`config.mk`:
```
export PLATFORM = asap7
export DESIGN_NAME = processor
export DESIGN_NICKNAME = d
export VERILOG_FILES = /design/src/rtl/processor.sv
export SDC_FILE = /design/constraint.sdc
export NUM_CORES = 1
export LEC_CHECK = 0
export BUFFER_PORTS_ARGS = -buffer_cell BUFx2_ASAP7_75t_R
export CAP_MARGIN = 20
export CORE_MARGIN = 3
export CORE_UTILIZATION = 37
export CORNER = TC
export DETAILED_ROUTE_END_ITERATION = 10
export HOLD_SLACK_MARGIN = 6.0
export PLACE_DENSITY = 0.65
export RECOVER_POWER = 100
export SKIP_CTS_REPAIR_TIMING = 1
export SYNTH_ARGS = -nofsm -noshare
export SYNTH_HDL_FRONTEND = slang
export SYNTH_SLANG_ARGS = --single-unit
```
`constraint.sdc`:
```
# times in ps, capacitances in fF
create_clock -name clock -period 1820 [get_ports clock]
set_input_delay 364 -clock clock [delete_from_list [all_inputs] [get_ports clock]]
set_output_delay 364 -clock clock [all_outputs]
set_load 1 [all_outputs]
```
`src/rtl/processor.sv`:
```
// asm18 single-cycle 18-bit RISC core: fetch from async code memory, execute, retire.
// Ports: clock, reset (sync, active-high), code_addr (PC out), code_word (instruction in).
module processor_regs #(
  parameter int WORD_SIZE = 18
) (
  input  logic                 clock,
  input  logic                 reset,
  input  logic                 we,
  input  logic [2:0]           wa,
  input  logic [WORD_SIZE-1:0] wd,
  input  logic [2:0]           ra_a,
  output logic [WORD_SIZE-1:0] rd_a,
  input  logic [2:0]           ra_b,
  output logic [WORD_SIZE-1:0] rd_b
);

  logic [WORD_SIZE-1:0] regs [0:7];

  assign rd_a = regs[ra_a];
  assign rd_b = regs[ra_b];

  always_ff @(posedge clock) begin
    if (reset) begin
      for (int i = 0; i < 8; i++) begin
        regs[i] <= '0;
      end
    end else if (we) begin
      regs[wa] <= wd;
    end
  end

endmodule

module processor #(
  parameter int ADDR_SIZE = 18,
  parameter int WORD_SIZE = 18
) (
  input  logic                 clock,
  input  logic                 reset,
  output logic [ADDR_SIZE-1:0] code_addr,
  input  logic [WORD_SIZE-1:0] code_word
);

  typedef enum logic [3:0] {
    OP_NOP  = 4'h0,
    OP_MOVI = 4'h1,
    OP_ADD  = 4'h2,
    OP_SUB  = 4'h3,
    OP_AND  = 4'h4,
    OP_OR   = 4'h5,
    OP_XOR  = 4'h6,
    OP_ADDI = 4'h7,
    OP_JMP  = 4'h8,
    OP_JZ   = 4'h9,
    OP_JNZ  = 4'hA,
    OP_SHL  = 4'hB,
    OP_SHR  = 4'hC,
    OP_HALT = 4'hD
  } op_t;

  logic [ADDR_SIZE-1:0] pc;
  logic [ADDR_SIZE-1:0] pc_next;
  logic                 halted;
  logic                 halt_next;

  logic [3:0] op;
  logic [2:0] rd;
  logic [2:0] rs1;
  logic [2:0] rs2;

  logic [WORD_SIZE-1:0] imm11_w;
  logic [WORD_SIZE-1:0] imm8_w;
  logic [ADDR_SIZE-1:0] imm11_a;
  logic [ADDR_SIZE-1:0] imm14_a;

  logic                 we;
  logic [WORD_SIZE-1:0] wd;
  logic [2:0]           ra_a;
  logic [WORD_SIZE-1:0] va;
  logic [WORD_SIZE-1:0] vb;

  assign op  = code_word[17:14];
  assign rd  = code_word[13:11];
  assign rs1 = code_word[10:8];
  assign rs2 = code_word[7:5];

  assign imm11_w = {{(WORD_SIZE-11){code_word[10]}}, code_word[10:0]};
  assign imm8_w  = {{(WORD_SIZE-8){code_word[7]}}, code_word[7:0]};
  assign imm11_a = {{(ADDR_SIZE-11){code_word[10]}}, code_word[10:0]};
  assign imm14_a = {{(ADDR_SIZE-14){1'b0}}, code_word[13:0]};

  // Branches test rd, so port A is steered to rd for JZ/JNZ.
  assign ra_a = (op == OP_JZ || op == OP_JNZ) ? rd : rs1;

  assign code_addr = pc;

  processor_regs #(
    .WORD_SIZE(WORD_SIZE)
  ) registers (
    .clock(clock),
    .reset(reset),
    .we   (we & ~halted),
    .wa   (rd),
    .wd   (wd),
    .ra_a (ra_a),
    .rd_a (va),
    .ra_b (rs2),
    .rd_b (vb)
  );

  always_comb begin
    we        = 1'b0;
    wd        = '0;
    pc_next   = pc + 1'b1;
    halt_next = halted;
    unique case (op)
      OP_MOVI: begin
        we = 1'b1;
        wd = imm11_w;
      end
      OP_ADD: begin
        we = 1'b1;
        wd = va + vb;
      end
      OP_SUB: begin
        we = 1'b1;
        wd = va - vb;
      end
      OP_AND: begin
        we = 1'b1;
        wd = va & vb;
      end
      OP_OR: begin
        we = 1'b1;
        wd = va | vb;
      end
      OP_XOR: begin
        we = 1'b1;
        wd = va ^ vb;
      end
      OP_ADDI: begin
        we = 1'b1;
        wd = va + imm8_w;
      end
      OP_JMP: begin
        pc_next = imm14_a;
      end
      OP_JZ: begin
        if (va == '0) pc_next = pc + imm11_a;
      end
      OP_JNZ: begin
        if (va != '0) pc_next = pc + imm11_a;
      end
      OP_SHL: begin
        we = 1'b1;
        wd = {va[WORD_SIZE-2:0], 1'b0};
      end
      OP_SHR: begin
        we = 1'b1;
        wd = {1'b0, va[WORD_SIZE-1:1]};
      end
      OP_HALT: begin
        pc_next   = pc;
        halt_next = 1'b1;
      end
      default: begin
      end
    endcase
  end

  always_ff @(posedge clock) begin
    if (reset) begin
      pc     <= '0;
      halted <= 1'b0;
    end else if (!halted) begin
      pc     <= pc_next;
      halted <= halt_next;
    end
  end

endmodule

```
==> results of run 1 <==
-- Yosys cell counts (2+ instances only) --
master / n / area (um2)
BUFx2: 138 / 10.06
MAJx2: 11 / 1.443
XNOR2x1: 2 / 0.3499
OA211x2: 99 / 11.55
OA31x2: 14 / 3.062
OR4x1: 26 / 2.654
OA21x2: 118 / 12.04
AO31x2: 9 / 2.100
OA22x2: 4 / 0.5832
AO221x1: 44 / 6.415
XOR2x2: 13 / 2.085
OR2x2: 25 / 2.187
AND3x1: 123 / 10.76
NAND2x1: 132 / 11.55
FAx1: 2 / 0.4082
AOI221x1: 6 / 1.225
AND5x1: 9 / 1.050
NOR3x1: 11 / 1.764
OAI21x1: 111 / 12.95
DFFHQNx1: 163 / 47.53
AO32x1: 20 / 2.333
AO22x2: 2 / 0.2916
BUFx3: 19 / 1.662
AO211x2: 10 / 2.333
OA33x2: 13 / 1.895
BUFx6f: 4 / 0.5832
AO222x2: 7 / 1.225
OR5x1: 12 / 1.400
NAND3x1: 5 / 0.8019
AO21x1: 150 / 13.12
AOI22x1: 7 / 1.021
AO33x2: 7 / 1.021
AOI211x1: 28 / 4.899
NOR2x1: 32 / 2.799
AND4x1: 24 / 2.449
AOI21x1: 24 / 2.799
OR3x1: 199 / 17.41
AO22x1: 20 / 2.624
INVx1: 142 / 6.211
AND2x2: 70 / 6.124
XNOR2x2: 53 / 8.500
-- logic make-up (layout without fill, tap and decap cells) --
| kind of cell | count (synthesis) | after routing | synth area share (%) |
|---|---|---|---|
| adder cells (fa/ha/maj) | 13 | 13 | 0.8272 |
| buffers and inverters | 305 | 224 | 8.350 |
| AO/OA/AOI/OAI | 694 | 694 | 37.36 |
| XOR/XNOR | 68 | 68 | 4.885 |
| flip-flops | 163 | 163 | 21.23 |
| AND/OR/NAND/NOR | 670 | 670 | 27.34 |
-- path summary, 6_finish.rpt --
check                        from                   end  slack, ps  cells past startpoint
min reg2reg         code_addr[17]         code_addr[17]         65                      1
max                 code_word[14]          code_addr[5]        606                     15
max reg2reg  registers.regs[7][0]  registers.regs[1][9]       1175                     13
min                 code_addr[17]         code_addr[17]         65                      1
-- layout by cell type (no fill, tap or decap), drive strengths merged, types with 2 or more instances in the layout --
cell type,instances
AND5,9
CKINVDC,5
AO221,44
OAI21,111
AOI211,28
OR4,27
OA21,118
AO222,7
AO21,150
INV,150
AO33,7
AO22,22
OR5,12
AO31,9
AND2,70
XNOR2,55
OR2,25
AND4,24
OA211,99
OA31,14
AOI221,6
DFFHQN,163
AO32,20
OA22,4
NAND3,5
BUF,69
NAND2,133
FA,2
OA33,13
AO211,10
MAJ,11
AOI22,7
NOR3,11
OR3,199
XOR2,13
AND3,123
AOI21,24
NOR2,32
-- per-layer routing --
layer / track usage, % / share of wire (%) / up-vias
M6: 0.01951 / 0.015 / 0
M3: 16.52 / 48 / 1666
M4: 2.469 / 14 / 131
M1: - / - / 6876
M2: 18.79 / 36 / 10630
M7: 0.01786 / 0 / -
M5: 1.830 / 2.4 / 2
-- power by group --
group / switching [mW] / internal, mW
combinational: 0.0752 / 0.0537
clock: 0.0537 / 0.0714
sequential: 0.00394 / 0.112
-- state kept, by name (all words and copies together) (netlist names) --
signal and cells:
code_addr 18, halted 1, registers.regs 144
-- stage by stage --
stage / power [mW] / utilization, % / cells / worst slack [ps]
2_1_floorplan: 0.2319 / - / 1913 / 887.8
3_3_place_gp: 0.2445 / 36.94 / 1981 / 652.5
3_5_place_dp: 0.2456 / 36.94 / 1981 / 647.2
4_1_cts: 0.3694 / 38.29 / 2012 / 730.7
5_1_grt: 0.3786 / 38.28 / 2012 / 594.4
6_report: 0.3703 / 38.28 / 2012 / 605.9
-- critical path: stages --
cell,delay [ps]
BUFx2,55
XNOR2x1,56
OR4x2,52
BUFx2,72
NAND2x1,170
AOI211x1,58
OR4x1,76
OR3x1,41
OR5x1,63
OA211x2,43
OR3x1,73
AND2x2,42
AO32x1,30
AO21x1,22
OA211x2,35
-- layout make-up --
cell class	count	share of cell area (%)
flip-flops and latches	163	20.80
repair buffers	50	1.691
well taps	180	2.297
clock buffers	19	2.501
multi-input cells	1445	68.94
inverters	143	2.743
clock inverters	12	1.027
==> results_dict.tcl, run 1 <==
set metrics [dict create \
    clock_latency_ps 92 \
    whs_ps 64.91 \
    peakVddDrop_uv 960.6 \
    syn_area_um2 223.8 \
    num_antenna_cells 0 \
    ys_warn_count 1 \
    arrival_ps 1289 \
    syn_inst 1913 \
    cts_sinks 163 \
    dieWidth_um 30.60 \
    fmax_ghz 0.8237 \
    die_h_um 30.60 \
    tightest_slew_ps 279.3 \
    cp.required_ps 1895 \
    relSlewSlack_pct 12.70 \
    yosys_register_bits 163 \
    drc 0 \
    die-area_um2 936.1 \
    fin_area_um2 228.5 \
    hp-class "flip-flop to flip-flop" \
    multiInputGateArea_um2 157.6 \
    m4_length_um 928 \
    max-clock-path-buffers 2 \
    fin_setup_tns_ps 0 \
    fillers 2768 \
    hpwl_um 4484 \
    drive_above_1_share_pct 29.37 \
    min_period_over_period_pct 66.71 \
    power_density_nw_per_um2 1620 \
    synth_seq_area_share_pct 21.23 \
    routabilityCongestion 0.6111 \
    ioPinCount 38 \
    synth.distinct_cells 46 \
    wire_per_inst_um 3.311 \
    clk_pin_slew_worst_paths_ps 15 \
    crit_path_max_fanout 50 \
    detail-route-antenna-nets 0 \
    grt_overflow_total 0 \
    maxCapViolations 0 \
    start_kind "input pin" \
    cts_buffers 17 \
    wirelength_m2_um 2369 \
    final_nets 1842 \
    worstSetupEndpointType "flip-flop" \
    start_util_pct 37.49 \
    tritoncts "done" \
    core_um2 597.1 \
    hold_viol 0 \
    grt_pass1_vias 16250 \
    critPathKind "input pin to flip-flop" \
    seq_area_um2 47.53 \
    std_cell_rows 90 \
    p_leak_nw 203.5 \
    status "completed" \
    rsz0062_at_grt "false" \
    synth_top_flop_cell "DFFHQNx1" \
    cts_root_buffer "BUFx8" \
    drt_iter0_markers 544 \
    ctsHtreeMaxLevel 4 \
    min_period_ps 1214 \
    ys_async_sr_fraction_pct 0 \
    drt_first_pass_iters 6 \
    grt_max_degree 85 \
    port-buffer-count 37 \
    synth_fp_nets 1935 \
    drt-total-wl_um 6661 \
    dpl_cell_area_um2 220.6 \
    syn_avg_cell_area_um2 0.1170 \
    grt_usage_pct 8.195 \
    vias_per_cell 9.596 \
    fin_skew_ps 16.19 \
    vias 19310 \
    route.m3.wl_um 3204 \
    grt_pass1_wl_um 9572 \
    slew_violations 0 \
    setup_viol 0 \
    area_growth_syn_to_layout_pct 2.097 \
]
Power figures use the tool's default switching activity.
==> inputs of run 2 (changes only) <==
- clock period: 1820 -> 1170 ps (I/O delays scaled with it)
==> run 2 against run 1 <==
Net effect: wire length shrank 0.57%; final area grew 0.17%; clock skew grew 1.2 ps; first-iteration DRC count grew 0.92%; setup slack lost 440 ps; clock power grew 76%; die area is the same; cell count is the same; sequential power grew 56%; combinational power grew 54%; largest cell class unchanged.
==> results_dict.tcl, run 2 (synthesis gave the netlist of run 1 again) <==
set metrics [dict create \
    crit_path_max_fanout 32 \
    max-clock-path-buffers 2 \
    fmax_ghz 0.9962 \
    route.m3.wl_um 3202 \
    cts_root_buffer "BUFx8" \
    layoutNonFillerInstCount 2012 \
    hp-class "flip-flop to flip-flop" \
    start_kind "input pin" \
    drt_first_pass_iters 4 \
    start_util_pct 37.49 \
    holdPathEnd "code_addr[17]" \
    ff2ff_setup_slack_ps 525 \
    p_leak_nw 205.4 \
    tritoncts "done" \
    routabilityCongestion 0.6343 \
    detail-route-antenna-nets 0 \
    hold_viol 0 \
    arrival_ps 1072 \
    grt_max_degree 88 \
    critPathKind "input pin to flip-flop" \
    slew_violations 0 \
    die-area_um2 936.1 \
    drive_above_1_share_pct 29.37 \
    pre_cts_ws_ps 167.8 \
    hpwl_um 4516 \
    die_h_um 30.60 \
    multiInputGateArea_um2 157.6 \
    ioPinCount 38 \
    p_clk_share_pct 36.7 \
    rsz0062_at_grt "false" \
    final_cell_mix "OR3x1, DFFHQNx1, AO21x1" \
    vias 19210 \
    layout_commonest_cell "OR3x1" \
    relSlewSlack_pct 17.87 \
    min_period_ps 1004 \
    peakVddDrop_uv 1351 \
    clk_pin_slew_worst_paths_ps 14 \
    p_switching_uw 199.2 \
    fin_ws_ps 166.2 \
    r2r-start "registers.regs[1][6]" \
    wirelength_m2_um 2340 \
    largest_reg_flops 144 \
    cp.required_ps 1238 \
    cts_sinks 163 \
    timing.rr.end "registers.regs[5][17]" \
    largest-register "registers.regs" \
    seq_area_um2 47.53 \
    switching_share_pct 33.15 \
    port-buffer-count 37 \
    clock_latency_ps 93 \
    status "completed" \
    drc 0 \
    wire_per_inst_um 3.292 \
    placed_cells 1980 \
    core_um2 597.1 \
    fin_setup_tns_ps 0 \
    crit_start "code_word[16]" \
    setup_viol 0 \
    vias_per_cell 9.548 \
    num_antenna_cells 0 \
    reg2regPathDepth 13 \
    final_nets 1841 \
    hold_depth 1 \
    area_growth_syn_to_layout_pct 2.267 \
    grt_overflow_total 0 \
    hold_start "code_addr[17]" \
    routed.top_layer "M5" \
    seqPwrFrac_pct 30.1 \
    power_density_nw_per_um2 2626 \
    p_int_uw 401.6 \
    drt_iter0_markers 549 \
    pwr-share-comb_pct 33.2 \
    grt_usage_pct 8.175 \
    maxCapViolations 0 \
    fin_skew_ps 17.34 \
    dieWidth_um 30.60 \
    whs_ps 65.07 \
    drt-total-wl_um 6623 \
    m4_length_um 896 \
    grt_pass1_wl_um 9543 \
    std_cell_rows 90 \
    cts_buffers 17 \
    fillers 2788 \
    ctsHtreeMaxLevel 4 \
    tightest_slew_ps 262.8 \
    min_period_over_period_pct 85.80 \
    grt_pass1_vias 16270 \
    worstSetupEndpointType "flip-flop" \
]
-- run 2: cell types whose count changed in the layout (fill, tap and decap cells not counted) --
cell,change
BUFx24,+4
INVx5,-3
CKINVDCx5p33,-2
INVx3,+2
BUFx2,+1
BUFx3,-1
BUFx4f,+1
BUFx6f,+1
CKINVDCx6p67,-1
CKINVDCx8,-1
INVx8,-1
-- run 2: critical path, stage by stage --
cell and delay, ps:
BUFx2 39, INVx1 85, AO31x2 71, NAND2x1 139, AOI211x1 55, OR4x1 75
OR3x1 43, OR5x1 65, OA211x2 43, OR3x1 70, AND2x2 42, AO32x1 30
AO21x1 22, OA211x2 35
-- run 2: final cells by class --
cell class,count,share of cell area [%]
inverter,143,2.739
clock inverter,6,0.3185
multi-input combinational,1445,68.83
timing repair buffer,49,1.681
tap,180,2.293
sequential,163,20.76
clock buffer,26,3.376
-- run 2: how the worst max path moves through the flow --
stage	end	cells after the start
3_5_place_dp	code_addr[5]	14
5_1_grt	code_addr[5]	14
6_report	code_addr[5]	14
3_3_place_gp	code_addr[5]	14
2_1_floorplan	registers.regs[0][16]	19
4_1_cts	code_addr[5]	14
-- run 2: metrics by stage --
step | utilization (%) | power, mW | cell area (um2)
2_1_floorplan | - | 0.3606 | 223.8
4_1_cts | 38.35 | 0.5988 | 229.0
5_1_grt | 38.34 | 0.6139 | 228.9
6_report | 38.34 | 0.6011 | 228.9
3_5_place_dp | 36.94 | 0.3818 | 220.5
3_3_place_gp | 36.94 | 0.3799 | 220.5
-- run 2: per-layer routing --
layer / vias to the layer above / track usage [%]
M1: 6873 / -
M2: 10550 / 18.54
M3: 1634 / 16.45
M4: 159 / 2.568
M5: 0 / 2.020
M6: 0 / 0
M7: - / 0
-- run 2: power by group through the flow --
stage / logic [mW] / registers (mW) / clock network, mW
after floorplan: 0.177 / 0.184 / 0
after global placement: 0.194 / 0.186 / 0
after detailed placement: 0.196 / 0.186 / 0
after CTS: 0.196 / 0.181 / 0.221
after global routing: 0.206 / 0.181 / 0.227
final: 0.199 / 0.181 / 0.220
==> inputs of run 3 (changes only) <==
- MAX_ROUTING_LAYER: not set -> M5
==> run 3 against run 2 <==
Net effect: first-iteration DRC count increased by 13%; highest routed layer unchanged; count of clock-buffer cells in the layout increased by 1; register-to-register slack got worse by 25 ps; critical path depth increased by 2; clock skew increased by 12 ps; non-clock buffer count unchanged; fmax increased by 1.8%; die area unchanged; flip-flop and latch count unchanged; setup slack improved by 17 ps; sequential power about the same.
==> results_dict.tcl, run 3 (synthesis gave the netlist of run 1 again) <==
set metrics [dict create \
    wire_per_inst_um 3.302 \
    drt_iter0_markers 621 \
    fin_setup_tns_ps 0 \
    m4_length_um 864 \
    drt_first_pass_iters 6 \
    core_um2 597.1 \
    grt_usage_pct 10.67 \
    relSlewSlack_pct 18.50 \
    slew_violations 0 \
    drc 0 \
    layout_commonest_cell "OR3x1" \
    status "completed" \
    hp-class "flip-flop to flip-flop" \
    start_util_pct 37.49 \
    wirelength_m2_um 2396 \
    arrival_ps 1052 \
    route.m3.wl_um 3206 \
    die-area_um2 936.1 \
    p_leak_nw 205.7 \
    final_nets 1841 \
    final_cell_mix "OR3x1, DFFHQNx1, AO21x1" \
    cts_sinks 163 \
    setup_viol 0 \
    cts_buffers 17 \
    peakVddDrop_uv 1375 \
    grt_pass1_vias 16390 \
    vias_per_cell 9.617 \
    pre_cts_ws_ps 171.7 \
    dieWidth_um 30.60 \
    min_period_ps 986.4 \
    worstSetupEndpointType "flip-flop" \
    die_h_um 30.60 \
    vias 19350 \
    crit_path_max_fanout 32 \
    grt_overflow_total 0 \
    cts_root_buffer "BUFx8" \
    max-clock-path-buffers 2 \
    ctsHtreeMaxLevel 4 \
    hold_viol 0 \
    grt_pass1_wl_um 9604 \
    num_antenna_cells 0 \
    drt-total-wl_um 6643 \
    ioPinCount 38 \
    drive_above_1_share_pct 29.37 \
    min_period_over_period_pct 84.31 \
    maxCapViolations 0 \
    largest_reg_flops 144 \
    hpwl_um 4518 \
    port-buffer-count 37 \
    tightest_slew_ps 260.8 \
    routabilityCongestion 0.7000 \
    largest-register "registers.regs" \
    fin_ws_ps 183.6 \
    clock_latency_ps 101 \
    power_density_nw_per_um2 2643 \
    rsz0062_at_grt "false" \
    detail-route-antenna-nets 0 \
    fin_skew_ps 29.79 \
    area_growth_syn_to_layout_pct 2.247 \
    fmax_ghz 1.014 \
    grt_max_degree 86 \
    tritoncts "done" \
    critPathKind "input pin to flip-flop" \
    start_kind "input pin" \
    std_cell_rows 90 \
    clk_pin_slew_worst_paths_ps 15 \
    cp.required_ps 1235 \
]
## run 3: cell type report
cell class / count / area, um2
Clock buffer: 27 / 7.932
Clock inverter: 5 / 0.4811
Fill cell: 2764 / 368.2
Inverter: 143 / 6.269
Multi-Input combinational cell: 1445 / 157.6
Sequential cell: 163 / 47.53
Tap cell: 180 / 5.249
Timing Repair Buffer: 49 / 3.849
## run 3: power by group
| group | leakage, nW | internal, mW | total (mW) | switching (mW) |
|---|---|---|---|---|
| Clock | 13.1 | 0.148 | 0.224 | 0.0768 |
| Combinational | 157 | 0.0833 | 0.200 | 0.116 |
| Sequential | 35.9 | 0.175 | 0.181 | 0.00634 |
## run 3: metrics by stage
stage                     utilization (%)  total power [mW]  hold slack [ps]  std cells  area [um2]
after floorplan                         -            0.3606            62.42       1913       223.8
after global placement              36.94            0.3799            65.08       1980       220.5
after detailed placement            36.94            0.3816            64.93       1980       220.5
after CTS                           38.34            0.6023            65.73       2012       228.9
after global routing                38.33            0.6182            70.64       2012       228.9
final                               38.33            0.6049            64.91       2012       228.9
## run 3: worst paths after layout
| kind | slack (ps) | end | start | cells after the start |
|---|---|---|---|---|
| worst min register to register | 65 | code_addr[17] | code_addr[17] | 1 |
| worst min-delay path | 65 | code_addr[17] | code_addr[17] | 1 |
| worst max register to register | 500 | registers.regs[5][15] | registers.regs[1][0] | 13 |
| worst max-delay path | 184 | registers.regs[1][16] | code_word[16] | 16 |
## run 3: layer usage
layer	track usage (%)	part of all wire, %	up-vias
M3	16.46	48	1689
M6	-	0	0
M4	2.244	13	161
M5	1.872	2.6	0
M1	-	-	6872
M7	-	0	-
M2	19.10	36	10630
## run 3: critical path, stage by stage
cell and delay [ps]:
BUFx2 38, INVx1 86, AO31x2 70, NAND2x1 138
AOI211x1 54, OR4x1 68, AND2x2 34, FAx1 22
INVx1 20, MAJx2 31, AO21x1 27, MAJx2 35
AO21x1 45, AO22x1 58, OA211x2 43, OR3x1 27
